This design was run with a modified .lib file in place of the original IHP SG13G2 PDK's. Gate delays, capacitances and power were changed (see the excerpt below), so these are not the results of the original IHP SG13G2. The PDK's .lef, .gds and wire RC files are unchanged.

**src/rtl/display_pkg.sv**
```systemverilog
// display_pkg
//   Shared constants and the hex font for the multiplexed 7-segment scanner.
//   SEG_OFF    : segment pattern with every LED dark (active-low).
//   seg7_font  : nibble -> {g,f,e,d,c,b,a}, active-low.
package display_pkg;

  localparam logic [7:0] SEG_OFF = 8'hFF;

  function automatic logic [6:0] seg7_font(input logic [3:0] nibble);
    logic [6:0] seg;
    case (nibble)
      4'h0:    seg = 7'h40;
      4'h1:    seg = 7'h79;
      4'h2:    seg = 7'h24;
      4'h3:    seg = 7'h30;
      4'h4:    seg = 7'h19;
      4'h5:    seg = 7'h12;
      4'h6:    seg = 7'h02;
      4'h7:    seg = 7'h78;
      4'h8:    seg = 7'h00;
      4'h9:    seg = 7'h10;
      4'hA:    seg = 7'h08;
      4'hB:    seg = 7'h03;
      4'hC:    seg = 7'h46;
      4'hD:    seg = 7'h21;
      4'hE:    seg = 7'h06;
      4'hF:    seg = 7'h0E;
      default: seg = 7'h7F;
    endcase
    return seg;
  endfunction

endpackage

```
**src/rtl/display_scan_ndigit_if.sv**
```systemverilog
// display_scan_ndigit_if
//   Bundles the digit/mask/control inputs and the pin outputs of the scanner.
//   master : register tap side (drives digit, dp, masks, lz_en, load, brightness;
//            observes node, segment, frame_tick)
//   slave  : scanner side
interface display_scan_ndigit_if #(
  parameter int unsigned N_DIGITS = 4,
  parameter int unsigned BRIGHT_W = 4
);
  logic [4*N_DIGITS-1:0] digit;
  logic [N_DIGITS-1:0]   dp;
  logic [N_DIGITS-1:0]   blank_mask;
  logic [N_DIGITS-1:0]   blink_mask;
  logic                  lz_en;
  logic                  load;
  logic [BRIGHT_W-1:0]   brightness;
  logic [N_DIGITS-1:0]   node;
  logic [7:0]            segment;
  logic                  frame_tick;

  modport master (
    output digit, dp, blank_mask, blink_mask, lz_en, load, brightness,
    input  node, segment, frame_tick
  );

  modport slave (
    input  digit, dp, blank_mask, blink_mask, lz_en, load, brightness,
    output node, segment, frame_tick
  );
endinterface

```
**src/rtl/seg7_hex_decode.sv**
```systemverilog
// seg7_hex_decode
//   Combinational hex nibble to 7-segment decoder.
//   i_nibble : hex value 0..F
//   o_seg    : {g,f,e,d,c,b,a}, active-low
module seg7_hex_decode (
  input  logic [3:0] i_nibble,
  output logic [6:0] o_seg
);
  import display_pkg::*;

  always_comb begin
    o_seg = seg7_font(i_nibble);
  end
endmodule

```
**src/rtl/display_scan_ndigit.sv**
```systemverilog
// display_scan_ndigit
//   Multiplexed N-digit 7-segment driver with double-buffered digit data,
//   per-digit decimal points, blank/blink masks, leading-zero suppression
//   and PWM brightness.
//   clk  : system clock
//   rst  : synchronous reset, active-high
//   bus  : slave side of display_scan_ndigit_if
//          in : digit (nibble 0 = rightmost), dp, blank_mask, blink_mask,
//               lz_en, load (shadow capture strobe), brightness
//          out: node (active-low anodes), segment ({dp,g..a} active-low),
//               frame_tick (one cycle after the digit index wraps to 0)
module display_scan_ndigit #(
  parameter int unsigned N_DIGITS   = 4,
  parameter int unsigned PRESCALE_W = 14,
  parameter int unsigned BRIGHT_W   = 4,
  parameter int unsigned BLINK_W    = 6
) (
  input logic                  clk,
  input logic                  rst,
  display_scan_ndigit_if.slave bus
);
  import display_pkg::*;

  localparam int unsigned      IDX_W    = (N_DIGITS > 1) ? $clog2(N_DIGITS) : 1;
  localparam logic [IDX_W-1:0] LAST_IDX = IDX_W'(N_DIGITS - 1);

  // scan timing
  logic [PRESCALE_W-1:0] r_presc;
  logic [IDX_W-1:0]      r_idx;
  logic [BLINK_W:0]      r_blink_cnt;
  logic                  w_presc_wrap;
  logic                  w_frame_end;
  logic                  w_blink_phase;

  // shadow (written by load) and active (displayed) buffers
  logic [4*N_DIGITS-1:0] r_sh_digit,  r_act_digit;
  logic [N_DIGITS-1:0]   r_sh_dp,     r_act_dp;
  logic [N_DIGITS-1:0]   r_sh_blank,  r_act_blank;
  logic [N_DIGITS-1:0]   r_sh_blink,  r_act_blink;
  logic                  r_sh_lz,     r_act_lz;

  // current-slot selection
  logic [N_DIGITS-1:0]   w_tail_zero;
  logic [3:0]            w_nib;
  logic                  w_dp_sel;
  logic                  w_dark_sel;
  logic [N_DIGITS-1:0]   w_node_lit;
  logic                  w_pwm_on;
  logic [6:0]            w_seg7;

  // pins
  logic [N_DIGITS-1:0]   r_node;
  logic [7:0]            r_segment;
  logic                  r_frame_tick;

  assign w_presc_wrap  = &r_presc;
  assign w_frame_end   = w_presc_wrap && (r_idx == LAST_IDX);
  assign w_blink_phase = r_blink_cnt[BLINK_W];

  always_ff @(posedge clk) begin
    if (rst) begin
      r_presc     <= '0;
      r_idx       <= '0;
      r_blink_cnt <= '0;
    end else begin
      r_presc <= r_presc + PRESCALE_W'(1);
      if (w_presc_wrap) begin
        if (r_idx == LAST_IDX) begin
          r_idx       <= '0;
          r_blink_cnt <= r_blink_cnt + (BLINK_W + 1)'(1);
        end else begin
          r_idx <= r_idx + IDX_W'(1);
        end
      end
    end
  end

  // A load on the boundary edge bypasses the shadow so the new value is
  // shown in the frame that starts on that edge.
  always_ff @(posedge clk) begin
    if (rst) begin
      r_sh_digit  <= '0;
      r_sh_dp     <= '0;
      r_sh_blank  <= '0;
      r_sh_blink  <= '0;
      r_sh_lz     <= 1'b0;
      r_act_digit <= '0;
      r_act_dp    <= '0;
      r_act_blank <= '0;
      r_act_blink <= '0;
      r_act_lz    <= 1'b0;
    end else begin
      if (bus.load) begin
        r_sh_digit <= bus.digit;
        r_sh_dp    <= bus.dp;
        r_sh_blank <= bus.blank_mask;
        r_sh_blink <= bus.blink_mask;
        r_sh_lz    <= bus.lz_en;
      end
      if (w_frame_end) begin
        if (bus.load) begin
          r_act_digit <= bus.digit;
          r_act_dp    <= bus.dp;
          r_act_blank <= bus.blank_mask;
          r_act_blink <= bus.blink_mask;
          r_act_lz    <= bus.lz_en;
        end else begin
          r_act_digit <= r_sh_digit;
          r_act_dp    <= r_sh_dp;
          r_act_blank <= r_sh_blank;
          r_act_blink <= r_sh_blink;
          r_act_lz    <= r_sh_lz;
        end
      end
    end
  end

  // w_tail_zero[i]: nibbles i..N_DIGITS-1 are all zero (walked from the left).
  always_comb begin : tail_zero_scan
    logic v_run;
    v_run       = 1'b1;
    w_tail_zero = '0;
    for (int unsigned k = 0; k < N_DIGITS; k++) begin
      v_run = v_run && (r_act_digit[4*(N_DIGITS-1-k) +: 4] == 4'h0);
      w_tail_zero[N_DIGITS-1-k] = v_run;
    end
  end

  always_comb begin
    w_nib      = '0;
    w_dp_sel   = 1'b0;
    w_dark_sel = 1'b0;
    w_node_lit = '1;
    for (int unsigned k = 0; k < N_DIGITS; k++) begin
      if (r_idx == IDX_W'(k)) begin
        w_nib         = r_act_digit[4*k +: 4];
        w_dp_sel      = r_act_dp[k];
        w_dark_sel    = r_act_blank[k]
                      || (r_act_blink[k] && w_blink_phase)
                      || (r_act_lz && (k != 0) && w_tail_zero[k]);
        w_node_lit[k] = 1'b0;
      end
    end
  end

  assign w_pwm_on = (bus.brightness == '1)
                 || (r_presc[PRESCALE_W-1 -: BRIGHT_W] < bus.brightness);

  seg7_hex_decode u_decode (
    .i_nibble (w_nib),
    .o_seg    (w_seg7)
  );

  // Anode and pattern share one register stage so they switch together.
  always_ff @(posedge clk) begin
    if (rst) begin
      r_node       <= '1;
      r_segment    <= SEG_OFF;
      r_frame_tick <= 1'b0;
    end else begin
      r_frame_tick <= w_frame_end;
      if (w_dark_sel || !w_pwm_on) begin
        r_node    <= '1;
        r_segment <= SEG_OFF;
      end else begin
        r_node    <= w_node_lit;
        r_segment <= {~w_dp_sel, w_seg7};
      end
    end
  end

  assign bus.node       = r_node;
  assign bus.segment    = r_segment;
  assign bus.frame_tick = r_frame_tick;

endmodule

```
**src/flat_wrapper.sv**
```systemverilog
// flat-port wrapper written by rule: the top's interface ports become plain ports
module display_scan_ndigit_flat import display_pkg::*;
#(
  parameter int unsigned N_DIGITS   = 4,
  parameter int unsigned PRESCALE_W = 14,
  parameter int unsigned BRIGHT_W   = 4,
  parameter int unsigned BLINK_W    = 6
)
  (clk, rst, bus_digit, bus_dp, bus_blank_mask, bus_blink_mask, bus_lz_en, bus_load, bus_brightness, bus_node, bus_segment, bus_frame_tick);
  display_scan_ndigit_if #(.N_DIGITS(N_DIGITS), .BRIGHT_W(BRIGHT_W)) bus_i ();
  input logic clk;
  input logic rst;
  input wire logic [$bits(bus_i.digit)-1:0] bus_digit;
  input wire logic [$bits(bus_i.dp)-1:0] bus_dp;
  input wire logic [$bits(bus_i.blank_mask)-1:0] bus_blank_mask;
  input wire logic [$bits(bus_i.blink_mask)-1:0] bus_blink_mask;
  input wire logic [$bits(bus_i.lz_en)-1:0] bus_lz_en;
  input wire logic [$bits(bus_i.load)-1:0] bus_load;
  input wire logic [$bits(bus_i.brightness)-1:0] bus_brightness;
  output wire logic [$bits(bus_i.node)-1:0] bus_node;
  output wire logic [$bits(bus_i.segment)-1:0] bus_segment;
  output wire logic [$bits(bus_i.frame_tick)-1:0] bus_frame_tick;
  assign bus_i.digit = bus_digit;
  assign bus_i.dp = bus_dp;
  assign bus_i.blank_mask = bus_blank_mask;
  assign bus_i.blink_mask = bus_blink_mask;
  assign bus_i.lz_en = bus_lz_en;
  assign bus_i.load = bus_load;
  assign bus_i.brightness = bus_brightness;
  assign bus_node = bus_i.node;
  assign bus_segment = bus_i.segment;
  assign bus_frame_tick = bus_i.frame_tick;
  display_scan_ndigit #(.N_DIGITS(N_DIGITS), .PRESCALE_W(PRESCALE_W), .BRIGHT_W(BRIGHT_W), .BLINK_W(BLINK_W)) u_core (.clk(clk), .rst(rst), .bus(bus_i));
endmodule
```
**config.mk**
```make
export PLATFORM = ihp-sg13g2
export DESIGN_NAME = display_scan_ndigit_flat
export DESIGN_NICKNAME = d
export VERILOG_FILES = /design/src/rtl/display_pkg.sv /design/src/rtl/display_scan_ndigit_if.sv /design/src/rtl/seg7_hex_decode.sv /design/src/rtl/display_scan_ndigit.sv /design/src/flat_wrapper.sv
export SDC_FILE = /design/constraint.sdc
export NUM_CORES = 1
export LEC_CHECK = 0
export ABC_AREA = 1
export ABC_CLOCK_PERIOD_IN_PS = 2000
export BUFFER_PORTS_ARGS = -buffer_cell sg13g2_buf_2
export CORE_MARGIN = 20
export CORE_UTILIZATION = 25
export CTS_BUF_LIST = sg13g2_buf_2
export DETAILED_ROUTE_END_ITERATION = 7
export LIB_FILES = /design/modified/sg13g2_stdcell_typ_1p20V_25C.lib
export PLACE_DENSITY = 0.44
export REMOVE_ABC_BUFFERS = 1
export SLEW_MARGIN = 20
export SYNTH_ARGS = -nofsm -noshare
export SYNTH_HDL_FRONTEND = slang
export SYNTH_HIERARCHICAL = 1
export SYNTH_SLANG_ARGS = --single-unit
```
**constraint.sdc**
```tcl
create_clock -name clk -period 2 [get_ports clk]
set_input_delay 0.4 -clock clk [delete_from_list [all_inputs] [get_ports clk]]
set_output_delay 0.4 -clock clk [all_outputs]
set_load 0.1 [all_outputs]
```
**ihp-sg13g2_excerpts/config.mk**
```make
# Excerpt of ihp-sg13g2/config.mk
# A value set with ?= is a default, which the design's own settings replace.
export DONT_USE_CELLS += \
sg13g2_lgcp_1 \
sg13g2_sighold \
sg13g2_slgcp_1 \
sg13g2_dfrbp_2
export MIN_ROUTING_LAYER    ?= Metal2
export MAX_ROUTING_LAYER    ?= Metal5
```
**ihp-sg13g2_excerpts/tech.lef**
```lef
# Excerpt of ihp-sg13g2/lef/sg13g2_tech.lef
LAYER Metal1
  TYPE ROUTING ;
  DIRECTION HORIZONTAL ;
  PITCH 0.42 ;
  WIDTH 0.16 ;
END Metal1
LAYER Metal2
  TYPE ROUTING ;
  DIRECTION VERTICAL ;
  PITCH 0.48 ;
  WIDTH 0.20 ;
END Metal2
LAYER Metal3
  TYPE ROUTING ;
  DIRECTION HORIZONTAL ;
  PITCH 0.42 ;
  WIDTH 0.20 ;
END Metal3
LAYER Metal4
  TYPE ROUTING ;
  DIRECTION VERTICAL ;
  PITCH 0.48 ;
  WIDTH 0.20 ;
END Metal4
LAYER Metal5
  TYPE ROUTING ;
  DIRECTION HORIZONTAL ;
  PITCH 0.42 ;
  WIDTH 0.20 ;
END Metal5
# Excerpt of ihp-sg13g2/lef/sg13g2_stdcell.lef
SITE CoreSite
  CLASS CORE ;
  SIZE 0.48 BY 3.78 ;
END CoreSite
```
**ihp-sg13g2_excerpts/setRC.tcl**
```tcl
# Excerpt of ihp-sg13g2/setRC.tcl
# Resistance in kohm and capacitance in pF, per um of wire. Final timing uses extracted values instead.
set_layer_rc -layer Metal2 -resistance 2.53519E-03 -capacitance 1.69121E-04
set_layer_rc -layer Metal3 -resistance 1.54329E-03 -capacitance 1.82832E-04
set_layer_rc -layer Metal4 -resistance 6.31424E-04 -capacitance 1.66454E-04
set_layer_rc -layer Metal5 -resistance 6.84051E-04 -capacitance 8.57431E-05
set_wire_rc -signal -resistance 2.07259E-03 -capacitance 1.73072E-04
set_wire_rc -clock -resistance 2.48603E-03 -capacitance 1.44812E-04
```
**ihp-sg13g2_excerpts/modified/cells.lib**
```liberty
/* modified .lib (not the original values) */
/* An excerpt, not the whole library; the values are the modified ones that the flow read. It holds,
   for a selection of cell families, the type with the most instances after synthesis (run 1). Some
   cells of the worst setup path after synthesis (run 1) are included. Some of that path's arcs have
   their delay table, with only the index points near the path's slews and loads. Where several
   tables fit an arc's edges, the slowest sets its delay; tables that set no delay on this path are
   left out. Further tables are examples, with their first few index points only. Other cells,
   attributes and tables are omitted. */
/* /design/modified/sg13g2_stdcell_typ_1p20V_25C.lib (modified) */
library (sg13g2_stdcell_typ_1p20V_25C) {
  delay_model : table_lookup;
  capacitive_load_unit (1,pf);
  leakage_power_unit : "1pW";
  time_unit : "1ns";
  voltage_unit : "1V";
  nom_voltage : 1.2;
  power_lut_template (POWER_7x7ds1) {
    variable_1 : input_transition_time;
    variable_2 : total_output_net_capacitance;
  }
  lu_table_template (TIMING_DELAY_7x7ds1) {
    variable_1 : input_net_transition;
    variable_2 : total_output_net_capacitance;
  }
  power_lut_template (passive_POWER_7x1ds1) {
    variable_1 : input_transition_time;
  }
  cell (sg13g2_a21oi_1) {
    area : 9.072;
    cell_leakage_power : 74.41;
    pin (Y) {
      direction : "output";
      function : "!((A1*A2)+B1)";
      max_capacitance : 0.3;
      internal_power () {
        related_pin : "B1";
        rise_power (POWER_7x7ds1) {
          index_1 ("0.0186, 0.0966");
          index_2 ("0.001, 0.0234");
          values ( \
            "0.00227092, 0.00272402", \
            "0.00221073, 0.00247201" \
          );
        }
      }
    }
    pin (A1) {
      direction : "input";
      capacitance : 0.00277281;
    }
    pin (A2) {
      direction : "input";
      capacitance : 0.00280553;
    }
    pin (B1) {
      direction : "input";
      capacitance : 0.00264803;
    }
  }
  cell (sg13g2_a22oi_1) {
    area : 10.8486;
    pin (Y) {
      direction : "output";
      function : "!((A1*A2)+(B1*B2))";
      max_capacitance : 0.3;
      timing () {
        related_pin : "B2";
        timing_sense : negative_unate;
        timing_type : combinational;
        when : "(A1 * !A2)";
        cell_fall (TIMING_DELAY_7x7ds1) {
          index_1 ("0.174, 0.3294, 0.6408");
          index_2 ("0.001, 0.0234, 0.039");
          values ( \
            "0.0904981, 0.251963, 0.335923", \
            "0.11417, 0.320925, 0.419055", \
            "0.147254, 0.423241, 0.548624" \
          );
        }
      }
    }
    pin (A1) {
      direction : "input";
      capacitance : 0.00285532;
    }
    pin (A2) {
      direction : "input";
      capacitance : 0.00284803;
    }
    pin (B1) {
      direction : "input";
      capacitance : 0.00279484;
    }
    pin (B2) {
      direction : "input";
      capacitance : 0.00277416;
    }
  }
  cell (sg13g2_and3_1) {
    area : 12.7008;
    cell_leakage_power : 82.1307;
    pin (X) {
      direction : "output";
      function : "(A*B*C)";
      max_capacitance : 0.3;
      timing () {
        related_pin : "A";
        timing_sense : positive_unate;
        timing_type : combinational;
        cell_rise (TIMING_DELAY_7x7ds1) {
          index_1 ("0.0186, 0.0966, 0.174");
          index_2 ("0.001, 0.0234, 0.039");
          values ( \
            "0.113275, 0.20854, 0.263933", \
            "0.153342, 0.249251, 0.305007", \
            "0.18251, 0.280353, 0.336137" \
          );
        }
      }
    }
    pin (A) {
      direction : "input";
      capacitance : 0.00225679;
    }
    pin (B) {
      direction : "input";
      capacitance : 0.00223782;
    }
    pin (C) {
      direction : "input";
      capacitance : 0.00224501;
    }
  }
  cell (sg13g2_buf_1) {
    area : 7.2576;
    cell_leakage_power : 83.8409;
    pin (X) {
      direction : "output";
      function : "A";
      max_capacitance : 0.3;
      timing () {
        related_pin : "A";
        timing_sense : positive_unate;
        timing_type : combinational;
        cell_rise (TIMING_DELAY_7x7ds1) {
          index_1 ("0.0966, 0.174, 0.3294");
          index_2 ("0.001, 0.0234, 0.039, 0.0648");
          values ( \
            "0.121142, 0.217873, 0.281598, 0.386447", \
            "0.15153, 0.249337, 0.312941, 0.417967", \
            "0.194046, 0.295948, 0.359432, 0.463984" \
          );
        }
      }
    }
    pin (A) {
      direction : "input";
      capacitance : 0.00294241;
    }
  }
  cell (sg13g2_dfrbpq_1) {
    area : 48.9888;
    cell_leakage_power : 250.153;
    pin (Q) {
      direction : "output";
      function : "IQ";
      max_capacitance : 0.3;
      timing () {
        related_pin : "CLK";
        timing_sense : non_unate;
        timing_type : rising_edge;
        cell_rise (TIMING_DELAY_7x7ds1) {
          index_1 ("0.0186, 0.0966");
          index_2 ("0.001, 0.0234");
          values ( \
            "0.261041, 0.369999", \
            "0.323785, 0.433702" \
          );
        }
      }
    }
    pin (CLK) {
      direction : "input";
      capacitance : 0.0026312;
      internal_power () {
        rise_power (passive_POWER_7x1ds1) {
          index_1 ("0.0186, 0.0966, 0.174");
          values ( \
            "0.0134771, 0.0130058, 0.013038" \
          );
        }
      }
    }
    pin (D) {
      direction : "input";
      capacitance : 0.00134864;
    }
    pin (RESET_B) {
      direction : "input";
      capacitance : 0.00483233;
    }
    ff (IQ,IQN) {
      clear : "RESET_B'";
      clocked_on : "CLK";
      next_state : "D";
    }
  }
  cell (sg13g2_inv_1) {
    area : 5.4432;
    cell_leakage_power : 34.0217;
    pin (Y) {
      direction : "output";
      function : "!(A)";
      max_capacitance : 0.3;
      timing () {
        related_pin : "A";
        timing_sense : negative_unate;
        timing_type : combinational;
        cell_fall (TIMING_DELAY_7x7ds1) {
          index_1 ("0.0966, 0.174, 0.3294");
          index_2 ("0.001, 0.0234, 0.039");
          values ( \
            "0.0440495, 0.130813, 0.172585", \
            "0.0559515, 0.168603, 0.217751", \
            "0.0710046, 0.225152, 0.288553" \
          );
        }
      }
    }
    pin (A) {
      direction : "input";
      capacitance : 0.00324022;
    }
  }
  cell (sg13g2_mux2_1) {
    area : 18.144;
    cell_leakage_power : 115.779;
    pin (X) {
      direction : "output";
      function : "(!S*A0)+(S*A1)";
      max_capacitance : 0.3;
      timing () {
        related_pin : "A0";
        timing_sense : positive_unate;
        timing_type : combinational;
        cell_rise (TIMING_DELAY_7x7ds1) {
          index_1 ("0.0186, 0.0966");
          index_2 ("0.001, 0.0234");
          values ( \
            "0.0839835, 0.159055", \
            "0.121735, 0.19716" \
          );
        }
      }
    }
    pin (A0) {
      direction : "input";
      capacitance : 0.00250249;
    }
    pin (A1) {
      direction : "input";
      capacitance : 0.00259615;
    }
    pin (S) {
      direction : "input";
      capacitance : 0.00454528;
    }
  }
  cell (sg13g2_nand2_1) {
    area : 7.2576;
    cell_leakage_power : 58.4968;
    pin (Y) {
      direction : "output";
      function : "!(A*B)";
      max_capacitance : 0.3;
    }
    pin (A) {
      direction : "input";
      capacitance : 0.00357855;
    }
    pin (B) {
      direction : "input";
      capacitance : 0.00369287;
    }
  }
  cell (sg13g2_nand2b_1) {
    area : 9.072;
    pin (Y) {
      direction : "output";
      function : "!(!A_N*B)";
      max_capacitance : 0.3;
      timing () {
        related_pin : "A_N";
        timing_sense : positive_unate;
        timing_type : combinational;
        cell_rise (TIMING_DELAY_7x7ds1) {
          index_1 ("0.0186, 0.0966, 0.174");
          index_2 ("0.001, 0.0234");
          values ( \
            "0.0645915, 0.145778", \
            "0.105947, 0.187841", \
            "0.132029, 0.214673" \
          );
        }
      }
    }
    pin (A_N) {
      direction : "input";
      capacitance : 0.0027803;
    }
    pin (B) {
      direction : "input";
      capacitance : 0.00375146;
    }
  }
  cell (sg13g2_nor2_1) {
    area : 7.2576;
    cell_leakage_power : 38.974;
    pin (Y) {
      direction : "output";
      function : "!(A+B)";
      max_capacitance : 0.3;
      timing () {
        related_pin : "A";
        timing_sense : negative_unate;
        timing_type : combinational;
        cell_rise (TIMING_DELAY_7x7ds1) {
          index_1 ("0.0186, 0.0966, 0.174");
          index_2 ("0.001, 0.0234");
          values ( \
            "0.0482401, 0.198855", \
            "0.0754522, 0.234646", \
            "0.0902382, 0.265875" \
          );
        }
      }
    }
    pin (A) {
      direction : "input";
      capacitance : 0.00352719;
    }
    pin (B) {
      direction : "input";
      capacitance : 0.00338611;
    }
  }
  cell (sg13g2_o21ai_1) {
    area : 9.072;
    cell_leakage_power : 106.378;
    pin (Y) {
      direction : "output";
      function : "!((A1+A2)*B1)";
      max_capacitance : 0.3;
      timing () {
        related_pin : "A2";
        timing_sense : negative_unate;
        timing_type : combinational;
        cell_rise (TIMING_DELAY_7x7ds1) {
          index_1 ("0.0186, 0.0966");
          index_2 ("0.001, 0.0234");
          values ( \
            "0.0655019, 0.242328", \
            "0.0984451, 0.282231" \
          );
        }
      }
      internal_power () {
        related_pin : "B1";
        rise_power (POWER_7x7ds1) {
          index_1 ("0.0186, 0.0966, 0.174");
          index_2 ("0.001, 0.0234");
          values ( \
            "0.00214041, 0.00278949", \
            "0.00194658, 0.00249118", \
            "0.00213398, 0.00230836" \
          );
        }
      }
    }
    pin (A1) {
      direction : "input";
      capacitance : 0.00306811;
    }
    pin (A2) {
      direction : "input";
      capacitance : 0.00303995;
    }
    pin (B1) {
      direction : "input";
      capacitance : 0.00292076;
    }
  }
  cell (sg13g2_tiehi) {
    area : 7.2576;
    cell_leakage_power : 41.8076;
    pin (L_HI) {
      direction : "output";
      function : "1";
    }
  }
  cell (sg13g2_xnor2_1) {
    area : 14.5152;
    cell_leakage_power : 138.285;
    pin (Y) {
      direction : "output";
      function : "!(A^B)";
      max_capacitance : 0.3;
      timing () {
        related_pin : "A";
        timing_sense : non_unate;
        timing_type : combinational;
        cell_rise (TIMING_DELAY_7x7ds1) {
          index_1 ("0.0186, 0.0966, 0.174");
          index_2 ("0.001, 0.0234");
          values ( \
            "0.069083, 0.236747", \
            "0.104061, 0.2776", \
            "0.12579, 0.312886" \
          );
        }
      }
    }
    pin (A) {
      direction : "input";
      capacitance : 0.0069148;
    }
    pin (B) {
      direction : "input";
      capacitance : 0.00625862;
    }
  }
}
```
# results with the modified .lib
### Cells and area after synthesis (run 1), for the excerpt's cell types

Instances and area:

| cell type | number | area of all instances (sq um) |
|---|---|---|
| dfrbpq_1 | 94 | 4604.9 |
| a21oi_1 | 66 | 598.8 |
| nor2_1 | 62 | 450.0 |
| inv_1 | 54 | 293.9 |
| o21ai_1 | 50 | 453.6 |
| nand2_1 | 36 | 261.3 |
| buf_1 | 19 | 137.9 |
| mux2_1 | 12 | 217.7 |
| a22oi_1 | 11 | 119.3 |
| nand2b_1 | 7 | 63.5 |
| and3_1 | 3 | 38.1 |
| xnor2_1 | 1 | 14.5 |
| tiehi | 1 | 7.3 |
| types not in the excerpt (13) | 74 | 782.0 |
| total | 490 | 8042.8 |

### Cell delays on the worst setup path before layout (run 1)

Ideal clock, no wire load.

| start of the path | value |
|---|---|
| kind | register -> register |
| clock arrival at the launching flip-flop | 0.0000 ns |

Arc by arc:

| cell type | pins | transitions | input transition (ns) | output load (pF) | cell delay (ns) | arrival at the output (ns) |
|---|---|---|---|---|---|---|
| dfrbpq_1 | CLK -> Q | rise -> rise | 0.0000 | 0.0201 | 0.3388 | 0.3388 |
| inv_1 | A -> Y | rise -> fall | 0.1510 | 0.0069 | 0.0799 | 0.4186 |
| nor2_1 | A -> Y | fall -> rise | 0.0567 | 0.0131 | 0.1453 | 0.5640 |
| buf_1 | A -> X | rise -> rise | 0.1471 | 0.0292 | 0.2620 | 0.8260 |
| buf_1 | A -> X | rise -> rise | 0.1864 | 0.0294 | 0.2776 | 1.1036 |
| a22oi_1 | B2 -> Y | rise -> fall | 0.1882 | 0.0035 | 0.1113 | 1.2149 |
| nand2_1 | A -> Y | fall -> rise | 0.1005 | 0.0363 | 0.2088 | 1.4237 |
| inv_4 | A -> Y | rise -> fall | 0.2048 | 0.0097 | 0.0590 | 1.4827 |
| o21ai_1 | A2 -> Y | fall -> rise | 0.0446 | 0.0063 | 0.1187 | 1.6014 |
| nand3_1 | A -> Y | rise -> fall | 0.1290 | 0.0070 | 0.1467 | 1.7481 |
| nand2_1 | A -> Y | fall -> rise | 0.1220 | 0.0028 | 0.0679 | 1.8160 |
| nand2b_1 | A_N -> Y | rise -> rise | 0.0525 | 0.0013 | 0.0838 | 1.8998 |

| at the end point | value |
|---|---|
| arrival time | 1.8998 ns |
| required time | 1.7844 ns |
| slack | -0.1154 ns |

# results with the modified .lib
==> metrics.txt, run 1 <==
status=complete, but fails checks; failing checks=max-fanout violations, negative setup slack; sequential-to-total area share from yosys stat=0.573; DRT Wirelength=15200 um; mapped cell area=8040 um^2; Mapped Cells=490; CTS root buf=buf_2; Vias=3634; Metal4 GRT Util=0.000276; fillcell total=2107; Max stage delay on crit path=0.37 ns; pwr/cell area=377 nW/um^2; Rel. slew slack=0.842; clock sink count=94; leakage power=946 nW; vias in the first global route=3930; f_max=0.445 GHz; first-pass GRT wire length=24400 um; final-report hold violation count=0; H-tree depth=4; RSZ-0062 raised after global routing=true; setup tns final=-7.53 ns; share of post-route cells with drive strength above 1=0.187; largest family of logic cells by synthesized area=simple AND/OR/NAND/NOR gates; maximum net fanout on the critical path=7; total CTS buffers=17; Max Slew Vio Count=0; GR Util All Layers=0.0443; DR pass1 iterations=4; critical path's top delay family=simple AND/OR/NAND/NOR gates; Metal3 usage=0.0764; Synth Flop Type=dfrbpq_1; CP Data Required Time=2.39 ns; Layout Skew=0.0290 ns; xor/xnor cell area share of the yosys netlist=0.00361; CP Launch Type=flip-flop; CTS tree=built; final antenna-violating net count=0; Worst-Margin Slew=0.397 ns; DR vias/cell=5.01; Clock Latency Late Sink=0.60 ns; cell row count=46; drt initial violations=81; CTS Buffer Depth=2; Compound-Gate Fraction of Synth Area=0.146; P&R area growth vs syn=28.6%; chip height=219 um; port buffer count=48; multiplexer share of the synthesized area=0.0271; Worst Hold Class=primary input to flip-flop; fin worst setup slack=-0.247 ns; Setup-failing EPs final=39; Worst VDD drop=0.00517 V; Post-DP Area=9590 um^2; worst path buffer plus inverter count=2; Final Wtd Congestion=0.487; GRT Residual Overflow=0; simple-gate share of the synthesized area=0.179; Tcrit/Tclk final=1.12; DRC viols=0; WL per Instance=20.9 um; max-fanout violation count=1; unique cell type count in the Yosys netlist=26; final instance area=10300 um^2; CP cell instances=nand2_2 -> nor3_2 -> nand3_1 -> nor3_2 -> nand3_1 -> nor3_2 -> nand3_1 -> buf_2 -> buf_8 -> nand2_2 -> nor2b_1; Max Cap Violations=0; core region area=31100 um^2; CP max stage cell=dfrbpq_2; CP Capture Type=flip-flop; Die Footprint=48100 um^2; GR peak layer=Metal2; Metal2 usage=0.103; Tapcells=0; Die Span X=219 um; dpl hpwl=11900 um; clock-pin slew on the worst setup and hold paths=0.11 ns; Critical Path AT=2.64 ns; final net count=762; I/O pin cnt=49; Tmin final=2.25 ns; Initial Util=0.258; critical path class=flip-flop to flip-flop; antenna cells=0; initial antenna violation count=0; average cell area after synthesis=16.4 um^2; largest net degree at the start of global routing=17; Yosys Warn Count=5; Yosys reg bits=94
## routing by layer
metal,up-vias,wire length [um]
Metal1,2055,-
Metal5,-,0
Metal2,1540,8020
Metal4,0,209
Metal3,39,6950
## placed cells by master, fill, tap and decap left out, drive strengths merged
cell,n
buf,149
tiehi,94
dfrbpq,94
a21oi,66
nor2,62
inv,58
o21ai,50
nand2,38
nor2b,28
dlygate4sd3,18
nor3,18
nand3,13
mux2,12
a22oi,11
nand2b,7
and3,3
nand4,2
xor2,1
nor4,1
xnor2,1
## cell type report
cell class	count	area (um^2)	share of cell area
inverters	56	314	0.0304
clock buffers	17	154	0.0149
clock inverters	2	10.9	0.00105
tie cells	94	682	0.0660
flip-flops and latches	94	4620	0.446
multi-input cells	313	2980	0.289
repair buffers	150	1580	0.153
## kinds of logic (layout without fill, tap and decap cells)
logic type / Yosys count / count (layout)
other cells: 1 / 94
flops: 94 / 94
simple gates: 172 / 172
xor+xnor: 2 / 2
mux: 12 / 12
compound gates: 127 / 127
buf+inv: 82 / 225
## repair_timing
item | 4_1_cts | 5_1_grt
gates cloned | 0 | 0
pin swaps | 1 | 9
endpoints found under the setup margin | 46 | 50
setup buffers | 10 | 9
endpoints found under the hold margin | 1 | 17
gates resized for setup | 13 | 36
hold buffers | 1 | 17
## tightest hold or removal path, stage by stage
cell and delay (ns):
buf_2 0.08, mux2_1 0.14, nor2b_1 0.09
## sequential cells by signal (all words and copies together), names as in the netlist, 7 cells and up
| register | flops |
|---|---|
| u_core/r_act_digit | 16 |
| u_core/r_sh_digit | 16 |
| u_core/r_presc | 14 |
| u_core/bus.segment | 8 |
| u_core/r_blink_cnt | 7 |
## power by group
part / switching (mW) / total [mW] / internal (mW)
Sequential: 0.00837 / 3.09 / 3.08
Clock: 0.406 / 0.581 / 0.174
Combinational: 0.129 / 0.226 / 0.0975
## synth_stat cells, types with 3 or more instances
master,number,share of area
buf_1,19,0.017
nand3_1,13,0.015
nand2b_1,7,0.0079
nand2_1,36,0.032
mux2_1,12,0.027
inv_1,54,0.037
a22oi_1,11,0.015
a21oi_1,66,0.074
buf_8,3,0.0088
dfrbpq_1,94,0.57
nor3_1,13,0.015
nor3_2,5,0.010
nor2_1,62,0.056
o21ai_1,50,0.056
nor2b_1,28,0.032
buf_4,3,0.0054
and3_1,3,0.0047
## final timing paths
path	start	end	slack, ns	depth (start not counted)
setup / recovery	u_core/r_presc[1]$_SDFF_PP0_	u_core/r_act_blank[2]$_SDFFE_PP0P_	-0.25	11
hold / removal	bus_digit[13]	u_core/r_sh_digit[13]$_SDFF_PP0_	0.15	3
setup reg to reg	u_core/r_presc[1]$_SDFF_PP0_	u_core/r_act_blank[2]$_SDFFE_PP0P_	-0.25	11
hold reg to reg	u_core/r_blink_cnt[2]$_SDFFE_PP0P_	u_core/r_blink_cnt[2]$_SDFFE_PP0P_	0.49	2
## through the flow
| step | util | instances | hold WS [ns] | setup slack [ns] | total power [mW] |
|---|---|---|---|---|---|
| 6_report | 0.332 | 726 | 0.146 | -0.247 | 3.90 |
| 5_1_grt | 0.332 | 726 | 0.0465 | -0.447 | 4.03 |
| 4_1_cts | 0.318 | 706 | 0.0116 | -0.227 | 3.91 |
| 3_5_place_dp | 0.308 | 676 | 0.449 | -0.191 | 3.39 |
| 3_3_place_gp | 0.308 | 676 | 0.443 | -0.147 | 3.38 |
| 2_1_floorplan | - | 557 | 0.425 | -1.13 | 3.30 |
Note: power is estimated with default switching activity, not from simulation.
==> inputs of run 2 (changes only) <==
--- a/config.mk
+++ b/config.mk
@@ -9,12 +9,11 @@
 export ABC_CLOCK_PERIOD_IN_PS = 2000
 export BUFFER_PORTS_ARGS = -buffer_cell sg13g2_buf_2
 export CORE_MARGIN = 20
-export CORE_UTILIZATION = 25
+export CORE_UTILIZATION = 34
 export CTS_BUF_LIST = sg13g2_buf_2
 export DETAILED_ROUTE_END_ITERATION = 7
 export LIB_FILES = /design/modified/sg13g2_stdcell_typ_1p20V_25C.lib
-export PLACE_DENSITY = 0.44
-export REMOVE_ABC_BUFFERS = 1
+export PLACE_DENSITY = 0.56
 export SLEW_MARGIN = 20
 export SYNTH_ARGS = -nofsm -noshare
 export SYNTH_HDL_FRONTEND = slang
# results with the modified .lib
==> metrics.txt, run 2 (synthesized netlist as in run 1, its figures left out) <==
Die Footprint=37600 um^2 (was 48100 um^2); Tcrit/Tclk final=1.08 (was 1.12); WL per Instance=20.3 um (was 20.9 um); port buffer count=48 (unchanged); Metal4 WL=241 um (was 209 um); DRT Wirelength=14800 um (was 15200 um); switching power=523 uW (was 543 uW); Metal2 usage=0.140 (was 0.103); total CTS buffers=17 (unchanged); setup tns final=-3.67 ns (was -7.53 ns); Max Cap Violations=0 (unchanged); commonest non-fill, non-tap cell in the layout=tiehi (unchanged); largest net degree at the start of global routing=17 (unchanged); Tmin final=2.17 ns (was 2.25 ns); Die Span X=194 um (was 219 um); Clock Latency Late Sink=0.60 ns (about the same); CP Capture Type=flip-flop (unchanged); Vias=3784 (was 3634); cell row count=39 (was 46); Rel. slew slack=0.868 (was 0.842); Gate power share=0.056 (was 0.058); GRT Residual Overflow=0 (unchanged); critical path class=flip-flop to flip-flop (unchanged); share of post-route cells with drive strength above 1=0.174 (was 0.187); f_max=0.462 GHz (was 0.445 GHz); Largest regs=u_core/r_act_digit: 16 flops, u_core/r_sh_digit: 16 flops, u_core/r_presc: 14 flops (unchanged); setup slack, reg-to-reg=-0.17 ns (was -0.25 ns); Worst VDD drop=0.00530 V (was 0.00517 V); status=complete, but fails checks (unchanged); DRC viols=0 (unchanged); GR Util All Layers=0.0544 (was 0.0443); CTS root buf=buf_2 (unchanged); Sequential Power Share=0.799 (was 0.793); H-tree depth=4 (unchanged); DR pass1 iterations=4 (unchanged); crit path from=u_core/r_presc[1]$_SDFF_PP0_ (unchanged); initial antenna violation count=0 (unchanged); CP Launch Type=flip-flop (unchanged); P&R area growth vs syn=27.9% (was 28.6%); antenna cells=0 (unchanged); Setup-failing EPs final=32 (was 39); Max Slew Vio Count=0 (unchanged); DR vias/cell=5.19 (was 5.01); Worst R2R Path Depth=11 (unchanged); pwr/cell area=376 nW/um^2 (was 377 nW/um^2); Worst-Margin Slew=0.331 ns (was 0.397 ns); Critical Path AT=2.56 ns (was 2.64 ns); maximum net fanout on the critical path=8 (was 7); clock sink count=94 (unchanged); worst r2r src=u_core/r_presc[1]$_SDFF_PP0_ (unchanged); Initial Util=0.355 (was 0.258); first-pass GRT wire length=23300 um (was 24400 um); fin cells=729 (was 726); Clock Power Share=0.145 (was 0.149); Final Wtd Congestion=0.490 (was 0.487); vias in the first global route=3900 (was 3930); CTS Buffer Depth=2 (unchanged); chip height=194 um (was 219 um); Worst Hold Class=primary input to flip-flop (unchanged); Metal4 GRT Util=0 (was 0.000276); CTS tree=built (unchanged); fillcell total=1418 (was 2107); reg2reg end=u_core/r_act_digit[14]$_SDFFE_PP0P_ (was u_core/r_act_blank[2]$_SDFFE_PP0P_); drt initial violations=179 (was 81); dpl hpwl=11400 um (was 11900 um); Placed Cells=672 (was 676); final antenna-violating net count=0 (unchanged); failing checks=max-fanout violations, negative setup slack (unchanged); Layout Skew=0.0158 ns (was 0.0290 ns); routed wl Metal3=6160 um (was 6950 um); GR peak layer=Metal2 (unchanged); cell-internal power=3.35 mW (was 3.36 mW); commonest cells after routing, fill and taps aside=tiehi, dfrbpq_1, buf_2, buf_1, a21oi_1 (was tiehi, dfrbpq_1, buf_2, a21oi_1, nor2_1); worst setup path end=u_core/r_act_digit[14]$_SDFFE_PP0P_ (was u_core/r_act_blank[2]$_SDFFE_PP0P_); final-report hold violation count=0 (unchanged); final net count=765 (was 762); leakage power=571 nW (was 946 nW); core region area=22600 um^2 (was 31100 um^2); max-fanout violation count=1 (unchanged); fin worst setup slack=-0.166 ns (was -0.247 ns); CP Data Required Time=2.39 ns (about the same); I/O pin cnt=49 (unchanged); Tapcells=0 (unchanged); RSZ-0062 raised after global routing=true (unchanged); clock-pin slew on the worst setup and hold paths=0.11 ns (about the same); Metal3 usage=0.0835 (was 0.0764); DRT Metal2 WL=8400 um (was 8020 um); switching share of power=0.135 (was 0.139)
## run 2: critical path, stage by stage (launching register included)
cell,delay [ns]
dfrbpq_2,0.37
nand2_2,0.09
nor3_2,0.13
nand4_1,0.22
nor3_2,0.15
nand3_1,0.18
nor3_2,0.19
buf_2,0.21
buf_8,0.14
buf_16,0.12
a21oi_1,0.09
nor2_1,0.08
## run 2: final cells by class
type | instances | area [um^2] | area share
inverter | 56 | 314 | 0.0305
tie | 94 | 682 | 0.0663
clock buffer | 17 | 154 | 0.0150
multi-input combinational | 313 | 2950 | 0.287
clock inverter | 2 | 10.9 | 0.00106
sequential | 94 | 4610 | 0.449
timing repair buffer | 153 | 1550 | 0.151
## run 2: repair_timing
action | 4_1_cts | 5_1_grt
hold endpoints to repair | 1 | 15
gates resized for setup | 9 | 31
hold buffers | 1 | 14
endpoints found under the setup margin | 40 | 57
pin swaps | 0 | 11
setup buffers | 14 | 16
## run 2: worst min path at each step
stage / from / to / slack [ns] / depth (start not counted)
floorplan: u_core/r_blink_cnt[4]$_SDFFE_PP0P_ / u_core/r_blink_cnt[4]$_SDFFE_PP0P_ / 0.43 / 2
global placement: u_core/r_blink_cnt[5]$_SDFFE_PP0P_ / u_core/r_blink_cnt[5]$_SDFFE_PP0P_ / 0.45 / 2
detailed placement: u_core/r_act_dp[1]$_SDFFE_PP0P_ / u_core/r_act_dp[1]$_SDFFE_PP0P_ / 0.46 / 2
CTS: bus_dp[2] / u_core/r_sh_dp[2]$_SDFF_PP0_ / 0.008 / 3
global route: bus_blank_mask[2] / u_core/r_sh_blank[2]$_SDFF_PP0_ / -0.000006 / 3
finish: bus_blink_mask[2] / u_core/r_sh_blink[2]$_SDFF_PP0_ / 0.07 / 3
## run 2: per-stage QoR
stage               hold WS [ns]  power [mW]  area, um^2  setup slack [ns]  utilization
finish                    0.0708        3.87       10300            -0.166        0.454
global route         -0.00000594        3.99       10300            -0.351        0.454
CTS                      0.00821        3.89        9800            -0.134        0.433
detailed placement         0.456        3.38        9490            -0.146        0.419
global placement           0.446        3.37        9490           -0.0977        0.419
floorplan                  0.425        3.31        8740           -0.0815            -
## run 2: layer usage
metal / vias up / share of wire
Metal1: 2065 / -
Metal2: 1662 / 0.57
Metal3: 57 / 0.42
Metal4: 0 / 0.016
Metal5: - / 0
## run 2: power groups by stage
stage          combinational, mW  clock, mW  sequential (mW)
2_1_floorplan             0.0999          0             3.21
3_3_place_gp               0.193          0             3.18
3_5_place_dp               0.195          0             3.18
4_1_cts                    0.198      0.596             3.09
5_1_grt                    0.242      0.658             3.09
6_report                   0.217      0.561             3.09
==> inputs of run 3 (changes only) <==
--- a/config.mk
+++ b/config.mk
@@ -8,12 +8,14 @@
 export ABC_AREA = 1
 export ABC_CLOCK_PERIOD_IN_PS = 2000
 export BUFFER_PORTS_ARGS = -buffer_cell sg13g2_buf_2
+export CELL_PAD_IN_SITES_DETAIL_PLACEMENT = 0
+export CELL_PAD_IN_SITES_GLOBAL_PLACEMENT = 1
 export CORE_MARGIN = 20
 export CORE_UTILIZATION = 34
 export CTS_BUF_LIST = sg13g2_buf_2
 export DETAILED_ROUTE_END_ITERATION = 7
 export LIB_FILES = /design/modified/sg13g2_stdcell_typ_1p20V_25C.lib
-export PLACE_DENSITY = 0.56
+export PLACE_DENSITY = 0.66
 export SLEW_MARGIN = 20
 export SYNTH_ARGS = -nofsm -noshare
 export SYNTH_HDL_FRONTEND = slang
# results with the modified .lib
==> metrics.txt, run 3 (synthesized netlist as in run 1, its figures left out) <==
status=complete, but fails checks (unchanged); failing checks=max-fanout violations, negative setup slack (unchanged); CP Capture Type=flip-flop (unchanged); final instance area=10300 um^2 (about the same); DR pass1 iterations=4 (unchanged); clock-pin slew on the worst setup and hold paths=0.10 ns (was 0.11 ns); cell-internal power=3.35 mW (about the same); Vias=3634 (was 3784); DRT Wirelength=14700 um (was 14800 um); first-pass GRT wire length=23100 um (was 23300 um); dpl hpwl=11400 um (about the same); H-tree depth=4 (unchanged); WL per Instance=20.5 um (was 20.3 um); CP Launch Type=flip-flop (unchanged); worst r2r src=u_core/r_presc[1]$_SDFF_PP0_ (unchanged); Sequential Power Share=0.799 (about the same); Worst VDD drop=0.00389 V (was 0.00530 V); Clock Latency Late Sink=0.61 ns (was 0.60 ns); largest net degree at the start of global routing=17 (unchanged); critical path class=flip-flop to flip-flop (unchanged); switching share of power=0.135 (about the same); Post-DP Area=9500 um^2 (was 9490 um^2); clock sink count=94 (unchanged); Worst Hold Class=primary input to flip-flop (unchanged); Worst Hold End=u_core/r_sh_blink[0]$_SDFF_PP0_ (was u_core/r_sh_blink[2]$_SDFF_PP0_); CP Data Required Time=2.40 ns (was 2.39 ns); Largest regs=u_core/r_act_digit: 16 flops, u_core/r_sh_digit: 16 flops, u_core/r_presc: 14 flops (unchanged); chip height=194 um (unchanged); GR Util All Layers=0.0542 (was 0.0544); Tapcells=0 (unchanged); Max Cap Violations=0 (unchanged); Multi-input gate area=3020 um^2 (was 2950 um^2); final-report hold violation count=0 (unchanged); hold path startpoint=bus_blink_mask[0] (was bus_blink_mask[2]); GRT Residual Overflow=0 (unchanged); max-fanout violation count=1 (unchanged); FF+latch area=4610 um^2 (about the same); f_max=0.420 GHz (was 0.462 GHz); final antenna-violating net count=0 (unchanged); Die Footprint=37600 um^2 (unchanged); fillcell total=1396 (was 1418); P&R area growth vs syn=27.6% (was 27.9%); core region area=22600 um^2 (unchanged); Worst R2R Path Depth=11 (unchanged); cell row count=39 (unchanged); CTS Buffer Depth=2 (unchanged); setup tns final=-11.48 ns (was -3.67 ns); share of post-route cells with drive strength above 1=0.193 (was 0.174); Worst-Margin Slew=0.340 ns (was 0.331 ns); DRC viols=0 (unchanged); port buffer count=48 (unchanged); vias in the first global route=3807 (was 3900); commonest cells after routing, fill and taps aside=tiehi, dfrbpq_1, buf_2, buf_1, inv_1 (was tiehi, dfrbpq_1, buf_2, buf_1, a21oi_1); fin cells=719 (was 729); fin worst setup slack=-0.384 ns (was -0.166 ns); Clock Power Share=0.145 (about the same); Post-Place Setup Slack=-0.290 ns (was -0.146 ns); Max Slew Vio Count=0 (unchanged); RSZ-0062 raised after global routing=true (unchanged); Rel. slew slack=0.864 (was 0.868); antenna cells=0 (unchanged); Tmin final=2.38 ns (was 2.17 ns); drt initial violations=117 (was 179); Layout Skew=0.0263 ns (was 0.0158 ns); Tot Pwr=3.87 mW (about the same); pwr/cell area=377 nW/um^2 (was 376 nW/um^2); Tcrit/Tclk final=1.19 (was 1.08); maximum net fanout on the critical path=5 (was 8); Placed Cells=675 (was 672); initial antenna violation count=0 (unchanged); leakage power=574 nW (was 571 nW); total CTS buffers=17 (unchanged); switching power=523 uW (about the same); setup slack, reg-to-reg=-0.38 ns (was -0.17 ns); Initial Util=0.355 (unchanged); CTS root buf=buf_2 (unchanged); Setup-failing EPs final=39 (was 32); CTS tree=built (unchanged); commonest non-fill, non-tap cell in the layout=tiehi (unchanged); Die Span X=194 um (unchanged); DR vias/cell=5.05 (was 5.19); reg2reg end=u_core/r_act_lz$_SDFFE_PP0P_ (was u_core/r_act_digit[14]$_SDFFE_PP0P_); Hold Path Depth=3 (unchanged); Gate power share=0.056 (about the same); final net count=755 (was 765); Critical Path AT=2.78 ns (was 2.56 ns); I/O pin cnt=49 (unchanged); Final Wtd Congestion=0.494 (was 0.490)
[run 3: what timing repair did]
action / CTS / global route
gates resized for setup: 23 / 36
endpoints found under the hold margin: 0 / 11
pin swaps: 7 / 15
setup buffers: 6 / 13
setup endpoints to repair: 47 / 50
hold buffers: 0 / 11
[run 3: layer usage]
layer   share of wire  up-vias  wire length [um]  track usage
Metal1              -     2047                 -            -
Metal2           0.59     1544              8690        0.139
Metal3           0.40       37              5920       0.0837
Metal4         0.0072        6               106            0
Metal5         0.0012        -                18            0
[run 3: worst max-delay path, cell delays in order (launching register included)]
cell and delay (ns):
dfrbpq_2 0.37, nand2_2 0.09, nor3_2 0.20, nand4_1 0.26
nor3_2 0.16, nand3_1 0.21, nor3_2 0.21, buf_2 0.24
buf_8 0.16, buf_8 0.12, a21oi_1 0.09, nor2_1 0.08
[run 3: power by group through the flow]
stage | registers (mW) | clock network (mW) | logic [mW]
CTS | 3.09 | 0.597 | 0.199
floorplan | 3.21 | 0 | 0.0999
global route | 3.09 | 0.661 | 0.240
global placement | 3.18 | 0 | 0.196
finish | 3.09 | 0.562 | 0.216
detailed placement | 3.18 | 0 | 0.198
[run 3: how the worst max path moves through the flow]
stage | startpoint | end | depth (start not counted) | slack (ns)
global route | u_core/r_presc[1]$_SDFF_PP0_ | u_core/r_act_blank[3]$_SDFFE_PP0P_ | 11 | -0.57
detailed placement | u_core/r_presc[1]$_SDFF_PP0_ | u_core/r_act_blink[0]$_SDFFE_PP0P_ | 11 | -0.29
finish | u_core/r_presc[1]$_SDFF_PP0_ | u_core/r_act_lz$_SDFFE_PP0P_ | 11 | -0.38
CTS | u_core/r_presc[1]$_SDFF_PP0_ | u_core/r_act_dp[1]$_SDFFE_PP0P_ | 11 | -0.31
floorplan | u_core/r_presc[0]$_SDFF_PP0_ | u_core/r_act_dp[0]$_SDFFE_PP0P_ | 11 | -0.08
global placement | u_core/r_presc[1]$_SDFF_PP0_ | u_core/r_act_blink[3]$_SDFFE_PP0P_ | 11 | -0.22
[run 3: area by class of cell]
cell class | instances | area share
Clock inverter | 2 | 0.00106
Inverter | 56 | 0.0308
Tie cell | 94 | 0.0665
Multi-Input combinational cell | 313 | 0.294
Sequential cell | 94 | 0.449
Clock buffer | 17 | 0.0150
Timing Repair Buffer | 143 | 0.144
[run 3: stage by stage]
step,hold WS (ns),utilization
detailed placement,0.450,0.419
global route,0.00388,0.453
CTS,0.0199,0.433
finish,0.0881,0.453
floorplan,0.425,-
global placement,0.442,0.419
